==> config.mk <==
export PLATFORM = asap7
export DESIGN_NAME = mem_access_stage_flat
export DESIGN_NICKNAME = d
export VERILOG_FILES = /design/src/rtl/mem_access_stage_if.sv /design/src/rtl/mem_access_stage.sv /design/src/flat_wrapper.sv
export SDC_FILE = /design/constraint.sdc
export NUM_CORES = 1
export LEC_CHECK = 0
export ABC_AREA = 1
export BUFFER_PORTS_ARGS = -buffer_cell BUFx4_ASAP7_75t_R
export CAP_MARGIN = 20
export CORE_MARGIN = 1.2
export CORE_UTILIZATION = 30
export CORNER = TC
export CTS_BUF_LIST = BUFx8_ASAP7_75t_R
export DETAILED_ROUTE_END_ITERATION = 8
export SYNTH_ARGS = -nofsm -noshare
export SYNTH_HDL_FRONTEND = slang
export SYNTH_SLANG_ARGS = --single-unit
==> constraint.sdc <==
# times in ps, capacitances in fF
create_clock -name CLK -period 270 [get_ports CLK]
set_input_delay 13.5 -clock CLK [delete_from_list [all_inputs] [get_ports CLK]]
set_output_delay 13.5 -clock CLK [all_outputs]
set_load 0.5 [all_outputs]
==> src/rtl/mem_access_stage_if.sv <==
// Request/acknowledge data-memory bus between the memory-access stage (master) and data memory (slave).
interface mem_access_stage_if;
   logic        mem_req;
   logic        mem_we;
   logic [31:0] mem_addr;
   logic [31:0] mem_wdata;
   logic [31:0] mem_rdata;
   logic        mem_ack;

   modport master (output mem_req, mem_we, mem_addr, mem_wdata, input mem_rdata, mem_ack);
   modport slave  (input mem_req, mem_we, mem_addr, mem_wdata, output mem_rdata, mem_ack);
endinterface

==> src/rtl/mem_access_stage.sv <==
// Memory-access pipeline stage: word loads/stores over a req/ack bus, stalls upstream while busy.
// Optional access timeout with bus_err is enabled by defining MEM_TIMEOUT_EN.
module mem_access_stage #(
   parameter int TIMEOUT_CYCLES = 16
) (
   input  logic                CLK,
   input  logic                RST,
   input  logic                in_valid,
   input  logic                MemRead,
   input  logic                MemWrite,
   input  logic [31:0]         ALU_result,
   input  logic [31:0]         Wdata,
   input  logic [4:0]          Wreg_addr,
   input  logic                RegWrite,
   input  logic                MemToReg,
   input  logic                Branch,
   output logic                Stall,
   mem_access_stage_if.master  bus,
   output logic [31:0]         outMemRdata,
   output logic [31:0]         outALU_result,
   output logic [4:0]          outWreg_addr,
   output logic                outRegWrite,
   output logic                outMemToReg,
   output logic                outBranch,
   output logic                out_valid,
   output logic                misaligned_err,
   output logic                bus_err
);

`ifdef MEM_TIMEOUT_EN
   localparam bit TimeoutEn = 1'b1;
`else
   localparam bit TimeoutEn = 1'b0;
`endif
   localparam int CNT_W = $clog2(TIMEOUT_CYCLES + 1);

   typedef enum logic {ST_IDLE, ST_WAIT} state_t;

   state_t      state_q, state_d;
   logic [CNT_W-1:0] cnt_q, cnt_d, cnt_inc;
   logic        mem_req_q, mem_req_d, mem_we_q, mem_we_d;
   logic [31:0] mem_addr_q, mem_addr_d, mem_wdata_q, mem_wdata_d;
   logic [4:0]  lat_wreg_addr_q, lat_wreg_addr_d;
   logic        lat_reg_write_q, lat_reg_write_d;
   logic        lat_mem_to_reg_q, lat_mem_to_reg_d;
   logic        lat_branch_q, lat_branch_d;
   logic [31:0] out_mem_rdata_q, out_mem_rdata_d, out_alu_result_q, out_alu_result_d;
   logic [4:0]  out_wreg_addr_q, out_wreg_addr_d;
   logic        out_reg_write_q, out_reg_write_d;
   logic        out_mem_to_reg_q, out_mem_to_reg_d;
   logic        out_branch_q, out_branch_d;
   logic        out_valid_q, out_valid_d;
   logic        misaligned_err_q, misaligned_err_d;
   logic        bus_err_q, bus_err_d;
   logic        is_mem_op, aligned, start;

   always_comb begin
      is_mem_op = MemRead | MemWrite;
      aligned   = (ALU_result[1:0] == 2'b00);
      start     = (state_q == ST_IDLE) & in_valid & is_mem_op & aligned;
      Stall     = start | ((state_q == ST_WAIT) & ~bus.mem_ack);
   end

   always_comb begin
      state_d          = state_q;
      cnt_d            = cnt_q;
      cnt_inc          = cnt_q + CNT_W'(1);
      mem_req_d        = mem_req_q;
      mem_we_d         = mem_we_q;
      mem_addr_d       = mem_addr_q;
      mem_wdata_d      = mem_wdata_q;
      lat_wreg_addr_d  = lat_wreg_addr_q;
      lat_reg_write_d  = lat_reg_write_q;
      lat_mem_to_reg_d = lat_mem_to_reg_q;
      lat_branch_d     = lat_branch_q;
      out_mem_rdata_d  = out_mem_rdata_q;
      out_alu_result_d = out_alu_result_q;
      out_wreg_addr_d  = out_wreg_addr_q;
      out_reg_write_d  = out_reg_write_q;
      out_mem_to_reg_d = out_mem_to_reg_q;
      out_branch_d     = out_branch_q;
      out_valid_d      = out_valid_q;
      misaligned_err_d = 1'b0;
      bus_err_d        = 1'b0;

      case (state_q)
         ST_IDLE: begin
            cnt_d = '0;
            if (!in_valid) begin
               out_valid_d = 1'b0;
            end else if (start) begin
               state_d          = ST_WAIT;
               mem_req_d        = 1'b1;
               mem_we_d         = MemWrite;
               mem_addr_d       = ALU_result;
               mem_wdata_d      = Wdata;
               lat_wreg_addr_d  = Wreg_addr;
               lat_reg_write_d  = RegWrite;
               lat_mem_to_reg_d = MemToReg;
               lat_branch_d     = Branch;
               out_valid_d      = 1'b0;
            end else begin
               // Non-memory ops retire directly; misaligned memory ops retire without writeback.
               out_alu_result_d = ALU_result;
               out_wreg_addr_d  = Wreg_addr;
               out_reg_write_d  = RegWrite & ~is_mem_op;
               out_mem_to_reg_d = MemToReg;
               out_branch_d     = Branch;
               out_mem_rdata_d  = 32'd0;
               out_valid_d      = 1'b1;
               misaligned_err_d = is_mem_op;
            end
         end
         ST_WAIT: begin
            if (bus.mem_ack) begin
               state_d          = ST_IDLE;
               cnt_d            = '0;
               mem_req_d        = 1'b0;
               out_alu_result_d = mem_addr_q;
               out_wreg_addr_d  = lat_wreg_addr_q;
               out_reg_write_d  = lat_reg_write_q;
               out_mem_to_reg_d = lat_mem_to_reg_q;
               out_branch_d     = lat_branch_q;
               out_mem_rdata_d  = mem_we_q ? 32'd0 : bus.mem_rdata;
               out_valid_d      = 1'b1;
            end else if (TimeoutEn && (cnt_inc == CNT_W'(TIMEOUT_CYCLES))) begin
               // Abandon the access; the instruction retires as a no-writeback bubble.
               state_d          = ST_IDLE;
               cnt_d            = '0;
               mem_req_d        = 1'b0;
               out_alu_result_d = mem_addr_q;
               out_wreg_addr_d  = lat_wreg_addr_q;
               out_reg_write_d  = 1'b0;
               out_mem_to_reg_d = lat_mem_to_reg_q;
               out_branch_d     = lat_branch_q;
               out_mem_rdata_d  = 32'd0;
               out_valid_d      = 1'b1;
               bus_err_d        = 1'b1;
            end else if (TimeoutEn) begin
               cnt_d = cnt_inc;
            end
         end
         default: state_d = ST_IDLE;
      endcase
   end

   always_ff @(posedge CLK) begin
      if (RST) begin
         state_q          <= ST_IDLE;
         cnt_q            <= '0;
         mem_req_q        <= 1'b0;
         mem_we_q         <= 1'b0;
         mem_addr_q       <= 32'd0;
         mem_wdata_q      <= 32'd0;
         lat_wreg_addr_q  <= 5'd0;
         lat_reg_write_q  <= 1'b0;
         lat_mem_to_reg_q <= 1'b0;
         lat_branch_q     <= 1'b0;
         out_mem_rdata_q  <= 32'd0;
         out_alu_result_q <= 32'd0;
         out_wreg_addr_q  <= 5'd0;
         out_reg_write_q  <= 1'b0;
         out_mem_to_reg_q <= 1'b0;
         out_branch_q     <= 1'b0;
         out_valid_q      <= 1'b0;
         misaligned_err_q <= 1'b0;
         bus_err_q        <= 1'b0;
      end else begin
         state_q          <= state_d;
         cnt_q            <= cnt_d;
         mem_req_q        <= mem_req_d;
         mem_we_q         <= mem_we_d;
         mem_addr_q       <= mem_addr_d;
         mem_wdata_q      <= mem_wdata_d;
         lat_wreg_addr_q  <= lat_wreg_addr_d;
         lat_reg_write_q  <= lat_reg_write_d;
         lat_mem_to_reg_q <= lat_mem_to_reg_d;
         lat_branch_q     <= lat_branch_d;
         out_mem_rdata_q  <= out_mem_rdata_d;
         out_alu_result_q <= out_alu_result_d;
         out_wreg_addr_q  <= out_wreg_addr_d;
         out_reg_write_q  <= out_reg_write_d;
         out_mem_to_reg_q <= out_mem_to_reg_d;
         out_branch_q     <= out_branch_d;
         out_valid_q      <= out_valid_d;
         misaligned_err_q <= misaligned_err_d;
         bus_err_q        <= bus_err_d;
      end
   end

   assign bus.mem_req     = mem_req_q;
   assign bus.mem_we      = mem_we_q;
   assign bus.mem_addr    = mem_addr_q;
   assign bus.mem_wdata   = mem_wdata_q;
   assign outMemRdata     = out_mem_rdata_q;
   assign outALU_result   = out_alu_result_q;
   assign outWreg_addr    = out_wreg_addr_q;
   assign outRegWrite     = out_reg_write_q;
   assign outMemToReg     = out_mem_to_reg_q;
   assign outBranch       = out_branch_q;
   assign out_valid       = out_valid_q;
   assign misaligned_err  = misaligned_err_q;
   assign bus_err         = bus_err_q;

endmodule

==> src/flat_wrapper.sv <==
// flat-port wrapper written by rule: the top's interface ports become plain ports
module mem_access_stage_flat 
#(
   parameter int TIMEOUT_CYCLES = 16
)
  (CLK, RST, in_valid, MemRead, MemWrite, ALU_result, Wdata, Wreg_addr, RegWrite, MemToReg, Branch, Stall, outMemRdata, outALU_result, outWreg_addr, outRegWrite, outMemToReg, outBranch, out_valid, misaligned_err, bus_err, bus_mem_req, bus_mem_we, bus_mem_addr, bus_mem_wdata, bus_mem_rdata, bus_mem_ack);
  mem_access_stage_if bus_i ();
  input  logic CLK;
  input  logic RST;
  input  logic in_valid;
  input  logic MemRead;
  input  logic MemWrite;
  input  logic [31:0] ALU_result;
  input  logic [31:0] Wdata;
  input  logic [4:0] Wreg_addr;
  input  logic RegWrite;
  input  logic MemToReg;
  input  logic Branch;
  output logic Stall;
  output logic [31:0] outMemRdata;
  output logic [31:0] outALU_result;
  output logic [4:0] outWreg_addr;
  output logic outRegWrite;
  output logic outMemToReg;
  output logic outBranch;
  output logic out_valid;
  output logic misaligned_err;
  output logic bus_err;
  output wire logic [$bits(bus_i.mem_req)-1:0] bus_mem_req;
  output wire logic [$bits(bus_i.mem_we)-1:0] bus_mem_we;
  output wire logic [$bits(bus_i.mem_addr)-1:0] bus_mem_addr;
  output wire logic [$bits(bus_i.mem_wdata)-1:0] bus_mem_wdata;
  input wire logic [$bits(bus_i.mem_rdata)-1:0] bus_mem_rdata;
  input wire logic [$bits(bus_i.mem_ack)-1:0] bus_mem_ack;
  assign bus_mem_req = bus_i.mem_req;
  assign bus_mem_we = bus_i.mem_we;
  assign bus_mem_addr = bus_i.mem_addr;
  assign bus_mem_wdata = bus_i.mem_wdata;
  assign bus_i.mem_rdata = bus_mem_rdata;
  assign bus_i.mem_ack = bus_mem_ack;
  mem_access_stage #(.TIMEOUT_CYCLES(TIMEOUT_CYCLES)) u_core (.CLK(CLK), .RST(RST), .in_valid(in_valid), .MemRead(MemRead), .MemWrite(MemWrite), .ALU_result(ALU_result), .Wdata(Wdata), .Wreg_addr(Wreg_addr), .RegWrite(RegWrite), .MemToReg(MemToReg), .Branch(Branch), .Stall(Stall), .bus(bus_i), .outMemRdata(outMemRdata), .outALU_result(outALU_result), .outWreg_addr(outWreg_addr), .outRegWrite(outRegWrite), .outMemToReg(outMemToReg), .outBranch(outBranch), .out_valid(out_valid), .misaligned_err(misaligned_err), .bus_err(bus_err));
endmodule
==> results of run 1 <==
==> report_power, final <==
part	leakage [nW]	internal [mW]	switching [mW]
Clock	5.85	0.269	0.263
Combinational	115	0.209	0.138
Sequential	33.3	0.698	0.0166
==> area by class of cell <==
class                   count  area [um2]
clock buffers              20       3.499
clock inverters            12      0.9623
fillers                  1715       184.1
inverters                 180       7.961
multi-input cells         454       44.83
flip-flops and latches    149       43.48
well taps                 134       3.907
tie cells                   1     0.04374
repair buffers            464       44.37
==> worst paths after layout <==
kind	start	slack, ps	to
max	u_core.state_q	-20	u_core.bus.mem_addr[29]
min	bus_mem_rdata[3]	8	u_core.outMemRdata[3]
max reg2reg	u_core.state_q	-20	u_core.bus.mem_addr[29]
min reg2reg	u_core.outALU_result[4]	67	u_core.outALU_result[4]
==> routing by layer <==
layer	up-vias	track usage [%]	share of wire (%)
M6	0	0	0
M5	0	3.143	6.1
M7	-	0	0
M4	179	3.343	8.3
M3	422	14.98	47
M2	4418	14.96	39
M1	3476	-	-
==> logic make-up (layout without fill, tap and decap cells) <==
family / after synthesis / after routing / synth area share, %
simple gates: 195 / 195 / 17.19
flops: 149 / 149 / 42.44
buf+inv: 242 / 676 / 13.89
other cells: 1 / 1 / 0.04273
compound gates: 259 / 259 / 26.43
==> through the flow <==
step	setup TNS [ps]	std cells	total power [mW]	cell area, um2
after floorplan	0	846	0.9141	102.4
after global placement	0	1189	1.022	128.5
after detailed placement	0	1189	1.022	128.5
after CTS	-12.20	1402	1.593	146.8
after global routing	-771.9	1414	1.646	149.1
final	-448.3	1414	1.594	149.1
==> Yosys cell counts, types with 2 or more instances <==
cell,count
INVx1,177
DFFHQNx1,149
OA21x2,136
NOR2x1,82
BUFx2,43
AND2x2,42
AOI21x1,42
AO21x1,40
OAI21x1,40
NAND2x1,34
AND4x1,33
BUFx12f,7
BUFx3,6
AND3x1,3
BUFx6f,3
BUFx5,2
INVx2,2
==> critical path, delay by kind of cell, from the launching register on <==
family                 cells  cell delay [ps]
and+or+nand+nor            3               76
buffers and inverters      1               32
AOI/OAI and AO/OA          2               60
DFF                        1               76
==> flip-flops by register name (all words and copies together), names as in the netlist <==
signal / flops
u_core.bus.mem_addr: 32
u_core.bus.mem_req: 1
u_core.bus.mem_wdata: 32
u_core.bus.mem_we: 1
u_core.lat_branch_q: 1
u_core.lat_mem_to_reg_q: 1
u_core.lat_reg_write_q: 1
u_core.lat_wreg_addr_q: 5
u_core.misaligned_err: 1
u_core.outALU_result: 32
u_core.outBranch: 1
u_core.outMemRdata: 32
u_core.outMemToReg: 1
u_core.outRegWrite: 1
u_core.outWreg_addr: 5
u_core.out_valid: 1
u_core.state_q: 1
==> what timing repair did <==
action                                  4_1_cts  5_1_grt
pin swaps                                     0        2
hold buffers                                177        0
resized for setup                            11       24
endpoints found under the setup margin        1       65
hold endpoints to repair                    142        0
setup buffers                                 3        6
gates cloned                                  1        6
==> impl_results.md, run 1 <==
- Worst path slowest cell: DFFHQNx3
- DR vias/cell: 6.008
- Fin. Hold Viols: 0
- Mapped Area: 102.4 um2
- Most frequent CP cell: OA21x2
- Antenna-violating nets left: 0
- Die height: 20.87 um
- Fin worst setup slack: -20.04 ps
- Die ar.: 435.6 um2
- Syn_area_per_cell: 0.1210 um2
- Share of Yosys cell area claimed by the top area cell type: 42.44%
- First-pass GRT wire length: 4.129 mm
- Initial DRC count: 72
- Final net count: 1377
- Clock latency on the worst-skew pair: 64 ps
- Leading area contributor after synthesis: DFFHQNx1
- Reg2reg path depth: 6
- Routed wl M4: 225 um
- Number of synthesized register bits: 149
- Max Transition Viols Final: 0
- Hold_ws: 8.110 ps
- Overall routing resource usage: 7.452%
- Fin crit share: 107.4%
- Vias: 8495
- Synth warnings: 1
- Antenna diodes: 0
- Leading cell type in the layout, fill and taps excluded: BUFx4
- Max-Cap Viols: 0
- Worst VDD drop: 3885 uV
- Ports: 252
- Violated checks: setup timing
- Clock buffer depth: 2
- Htree depth: 4
- Synth cell types: 22
- Commonest register cell after synthesis: DFFHQNx1
- Slowest stage delay, CP: 76 ps
- Setup violators final: 50
- Area added between synthesis and finish: 45.61%
- Fmax: 3.448 GHz
- Routed WL per cell: 1.921 um
- Syn_nets: 956
- Share of layout cells above drive strength 1: 53.13%
- DP Wirelength: 1.806 mm
- Worst EP required: 328 ps
- Hold crit path type: input pin to register
- Clock period minus final worst setup slack: 290.0 ps
- Least-Margin Pin Slew: 179.5 ps
- Initial Util: 30.73%
- Run status: finished with violations
- Gpl congestion: 0.5412
- Asr flop ratio synth: 0%
- RSZ-0062 raised after global routing: true
- Largest net degree at the start of global routing: 83
- Fin Clk Skew: 4.263 ps
- CP Data Arrival Time: 348 ps
- Critical path peak fanout: 56
- Wire length on M3: 1.277 mm
- Mapped Cells: 846
- Via count of the first global-routing pass: 8084
- Root Driver: BUFx8
- I/O Buffers: 250
- Utilization of the core after routing: 44.75%
- Hold depth: 5
- Pre-CTS setup slack: 1.561 ps
- Pwr dens: 10690 nW/um2
- Std-Cell Rows: 67
- Relative slew slack: 43.89%
- Final WL: 2.716 mm
- CP endpoint kind: register
- Setup crit start kind: register
- Die W: 20.87 um
- Pleak: 153.9 nW
- Register area share after synthesis: 42.44%
- Core box area: 333.1 um2
- CTS tree: done
- Clock sink total: 149
- Total CTS buffers: 17
- Clock-pin slew on the worst setup and hold paths: 17 ps
- Most frequent cells in the layout: BUFx4 (250), INVx1 (178), BUFx2 (177)
- CP cell instances: NAND2x1 > NOR2x1 > AND2x2 > BUFx24 > OA21x2 > OA21x2
- Area contributors post-synth: DFFHQNx1 (42%), OA21x2 (14%), INVx1 (7.6%)
- First drt pass iteration count: 4
- WL M2: 1.046 mm
- DRC errors left: 0
- Grt ovf: 0
- Crit Path Class: register to register
No activity file was read; power rests on OpenSTA's default activity.
==> inputs of run 2 (changes only) <==
Settings changed: CORE_ASPECT_RATIO from default to 0.5.
==> impl_results.md, run 2 (same netlist as run 1, synthesis figures left out) <==
- Antenna-violating nets left: 0 (unchanged)
- Max-Cap Viols: 0 (unchanged)
- Grt ovf: 0 (unchanged)
- Worst VDD drop: 3302 uV (-15%)
- Largest net degree at the start of global routing: 66 (-20%)
- Pleak: 152.2 nW (-1.1%)
- Antenna diodes: 0 (unchanged)
- Root Driver: BUFx8
- Gate power share: 22.1% (+0.3 points)
- Hold crit path type: input pin to register
- Clock group share of total power: 32.3% (-1.1 points)
- Fin crit share: 102.1% (-5.3 points)
- Fin worst setup slack: -5.604 ps (+14.44 ps)
- Least-Margin Pin Slew: 189.1 ps (+9.606 ps)
- Internal: 1.176 mW (about the same)
- Setup violators final: 40 (-20%)
- CP endpoint kind: register
- Final WL: 2.825 mm (+4.0%)
- DP Wirelength: 1.945 mm (+7.7%)
- CP cell instances: BUFx6f > INVx4 > AND2x4 > AOI21x1 > BUFx10 > BUFx6f > NAND2x1 > AOI21x1
- Crit-path leading delay family: buffers and inverters
- Worst EP required: 316 ps (-12 ps)
- Overall routing resource usage: 7.508% (+0.056 points)
- Worst path slowest cell: DFFHQNx3
- RSZ-0062 raised after global routing: true
- Core box area: 330.3 um2 (-0.84%)
- Ports: 252 (unchanged)
- Most frequent cells in the layout: BUFx4 (252), INVx1 (182), BUFx2 (177)
- Die height: 15.46 um (-26%)
- Relative slew slack: 40.89% (-3.0 points)
- Max Transition Viols Final: 0 (unchanged)
- Flop2flop setup slack: -6 ps (+14 ps)
- Register Area: 43.48 um2 (unchanged)
- Initial Util: 30.99% (+0.26 points)
- Setup crit start kind: register
- I/O Buffers: 250 (unchanged)
- Critical path peak fanout: 10 (-82%)
- FILL cells: 1704 (-0.64%)
- Total CTS buffers: 17 (unchanged)
- Violated checks: setup timing
- Run status: finished with violations
- CP bufs+invs: 4 (+3)
- Crit Path Class: register to register
- Fin Clk Skew: 4.004 ps (-0.2591 ps)
- Switching power: 393.7 uW (-5.8%)
- Clock-pin slew on the worst setup and hold paths: 16 ps (about the same)
- CTS tree: done
- Leading cell type in the layout, fill and taps excluded: BUFx4
- Clock buffer depth: 2 (unchanged)
- CP Data Arrival Time: 321 ps (-27 ps)
- GR Layer Usage M3: 16.46% (+1.5 points)
- Switching share of power: 25.08% (-1.1 points)
- First-pass GRT wire length: 4.269 mm (+3.4%)
- Seq pwr share: 45.6% (+0.8 points)
- Fmax: 3.628 GHz (+5.2%)
- Final net count: 1380 (+0.22%)
- Clock latency on the worst-skew pair: 64 ps (about the same)
- Area added between synthesis and finish: 44.48%
- Multi-input logic area: 44.83 um2 (unchanged)
- DRC errors left: 0 (unchanged)
- Die W: 28.52 um (+37%)
- Utilization of the core after routing: 44.78% (about the same)
- DR vias/cell: 6.207 (+3.3%)
- Pwr dens: 10610 nW/um2 (-0.76%)
- Via count of the first global-routing pass: 8497 (+5.1%)
- Vias: 8684 (+2.2%)
- Global Route M2 Usage: 13.93% (-1.0 points)
- Clock sink total: 149 (unchanged)
- Die ar.: 441.0 um2 (+1.2%)
- Routed WL per cell: 2.019 um (+5.1%)
- Pre-CTS setup slack: 2.522 ps (+0.9612 ps)
- Std-Cell Rows: 47 (-30%)
- M4 Track Usage GR: 2.718% (-0.62 points)
- Fin. Hold Viols: 0 (unchanged)
- Final TNS setup: -129.2 ps (+319.2 ps)
- Gpl congestion: 0.5468 (+1.0%)
- Htree depth: 4 (unchanged)
- Share of layout cells above drive strength 1: 52.93% (-0.20 points)
- GRT Max-Usage Layer: M3
- First drt pass iteration count: 4 (unchanged)
- Slowest stage delay, CP: 72 ps (-4 ps)
- Clock period minus final worst setup slack: 275.6 ps (-14.44 ps)
- Initial DRC count: 97 (+35%)
-- run 2: cell count changes in the layout (fill, tap and decap cells not counted), sizes merged --
cell and change:
INV -3, BUF +4
-- run 2: final timing paths --
kind                               start                      to  cells after the start
setup / recovery          u_core.state_q  u_core.outMemRdata[21]                      8
setup reg to reg          u_core.state_q  u_core.outMemRdata[21]                      8
hold reg to reg   u_core.bus.mem_addr[0]  u_core.bus.mem_addr[0]                      2
hold / removal          bus_mem_rdata[8]   u_core.outMemRdata[8]                      5
-- run 2: layout make-up --
class | count | share of cell area [%]
Multi-Input combinational cell | 454 | 30.31
Timing Repair Buffer | 467 | 29.74
Sequential cell | 149 | 29.40
Inverter | 180 | 5.382
Clock buffer | 21 | 2.484
Tap cell | 118 | 2.326
Clock inverter | 9 | 0.3253
Tie cell | 1 | 0.02957
-- run 2: metal layers --
metal,wire length [um],vias to the layer above,share of wire [%]
M1,-,3480,-
M2,994,4506,35
M3,1453,444,51
M4,167,254,5.9
M5,210,0,7.4
M6,0,0,0
M7,0,-,0
-- run 2: power groups by stage --
| stage | registers [mW] | logic (mW) | clock network, mW |
|---|---|---|---|
| CTS | 0.716 | 0.336 | 0.514 |
| detailed placement | 0.737 | 0.290 | 0 |
| global placement | 0.737 | 0.288 | 0 |
| global route | 0.717 | 0.363 | 0.536 |
| floorplan | 0.735 | 0.179 | 0 |
| finish | 0.716 | 0.347 | 0.506 |
-- run 2: metrics by stage --
stage | hold slack (ps) | cells | instance area [um2] | total power, mW
5_1_grt | 4.830 | 1399 | 147.9 | 1.616
2_1_floorplan | 24.34 | 846 | 102.4 | 0.9141
6_report | 8.435 | 1399 | 147.9 | 1.570
4_1_cts | 0.06516 | 1382 | 145.6 | 1.566
3_5_place_dp | 48.51 | 1176 | 128.2 | 1.027
3_3_place_gp | 48.28 | 1176 | 128.2 | 1.025
-- run 2: timing repair --
item / CTS / global route
setup buffers: 1 / 9
cloned: 0 / 6
gates resized for setup: 10 / 10
endpoints found under the hold margin: 130 / 2
pin swaps: 0 / 5
hold buffers: 175 / 2
endpoints found under the setup margin: 17 / 60
-- run 2: tightest hold or removal path, delay by kind of cell --
family,cells,cell delay (ps)
buffers and inverters,3,47
AND/OR/NAND/NOR,1,16
AO/OA/AOI/OAI,1,9
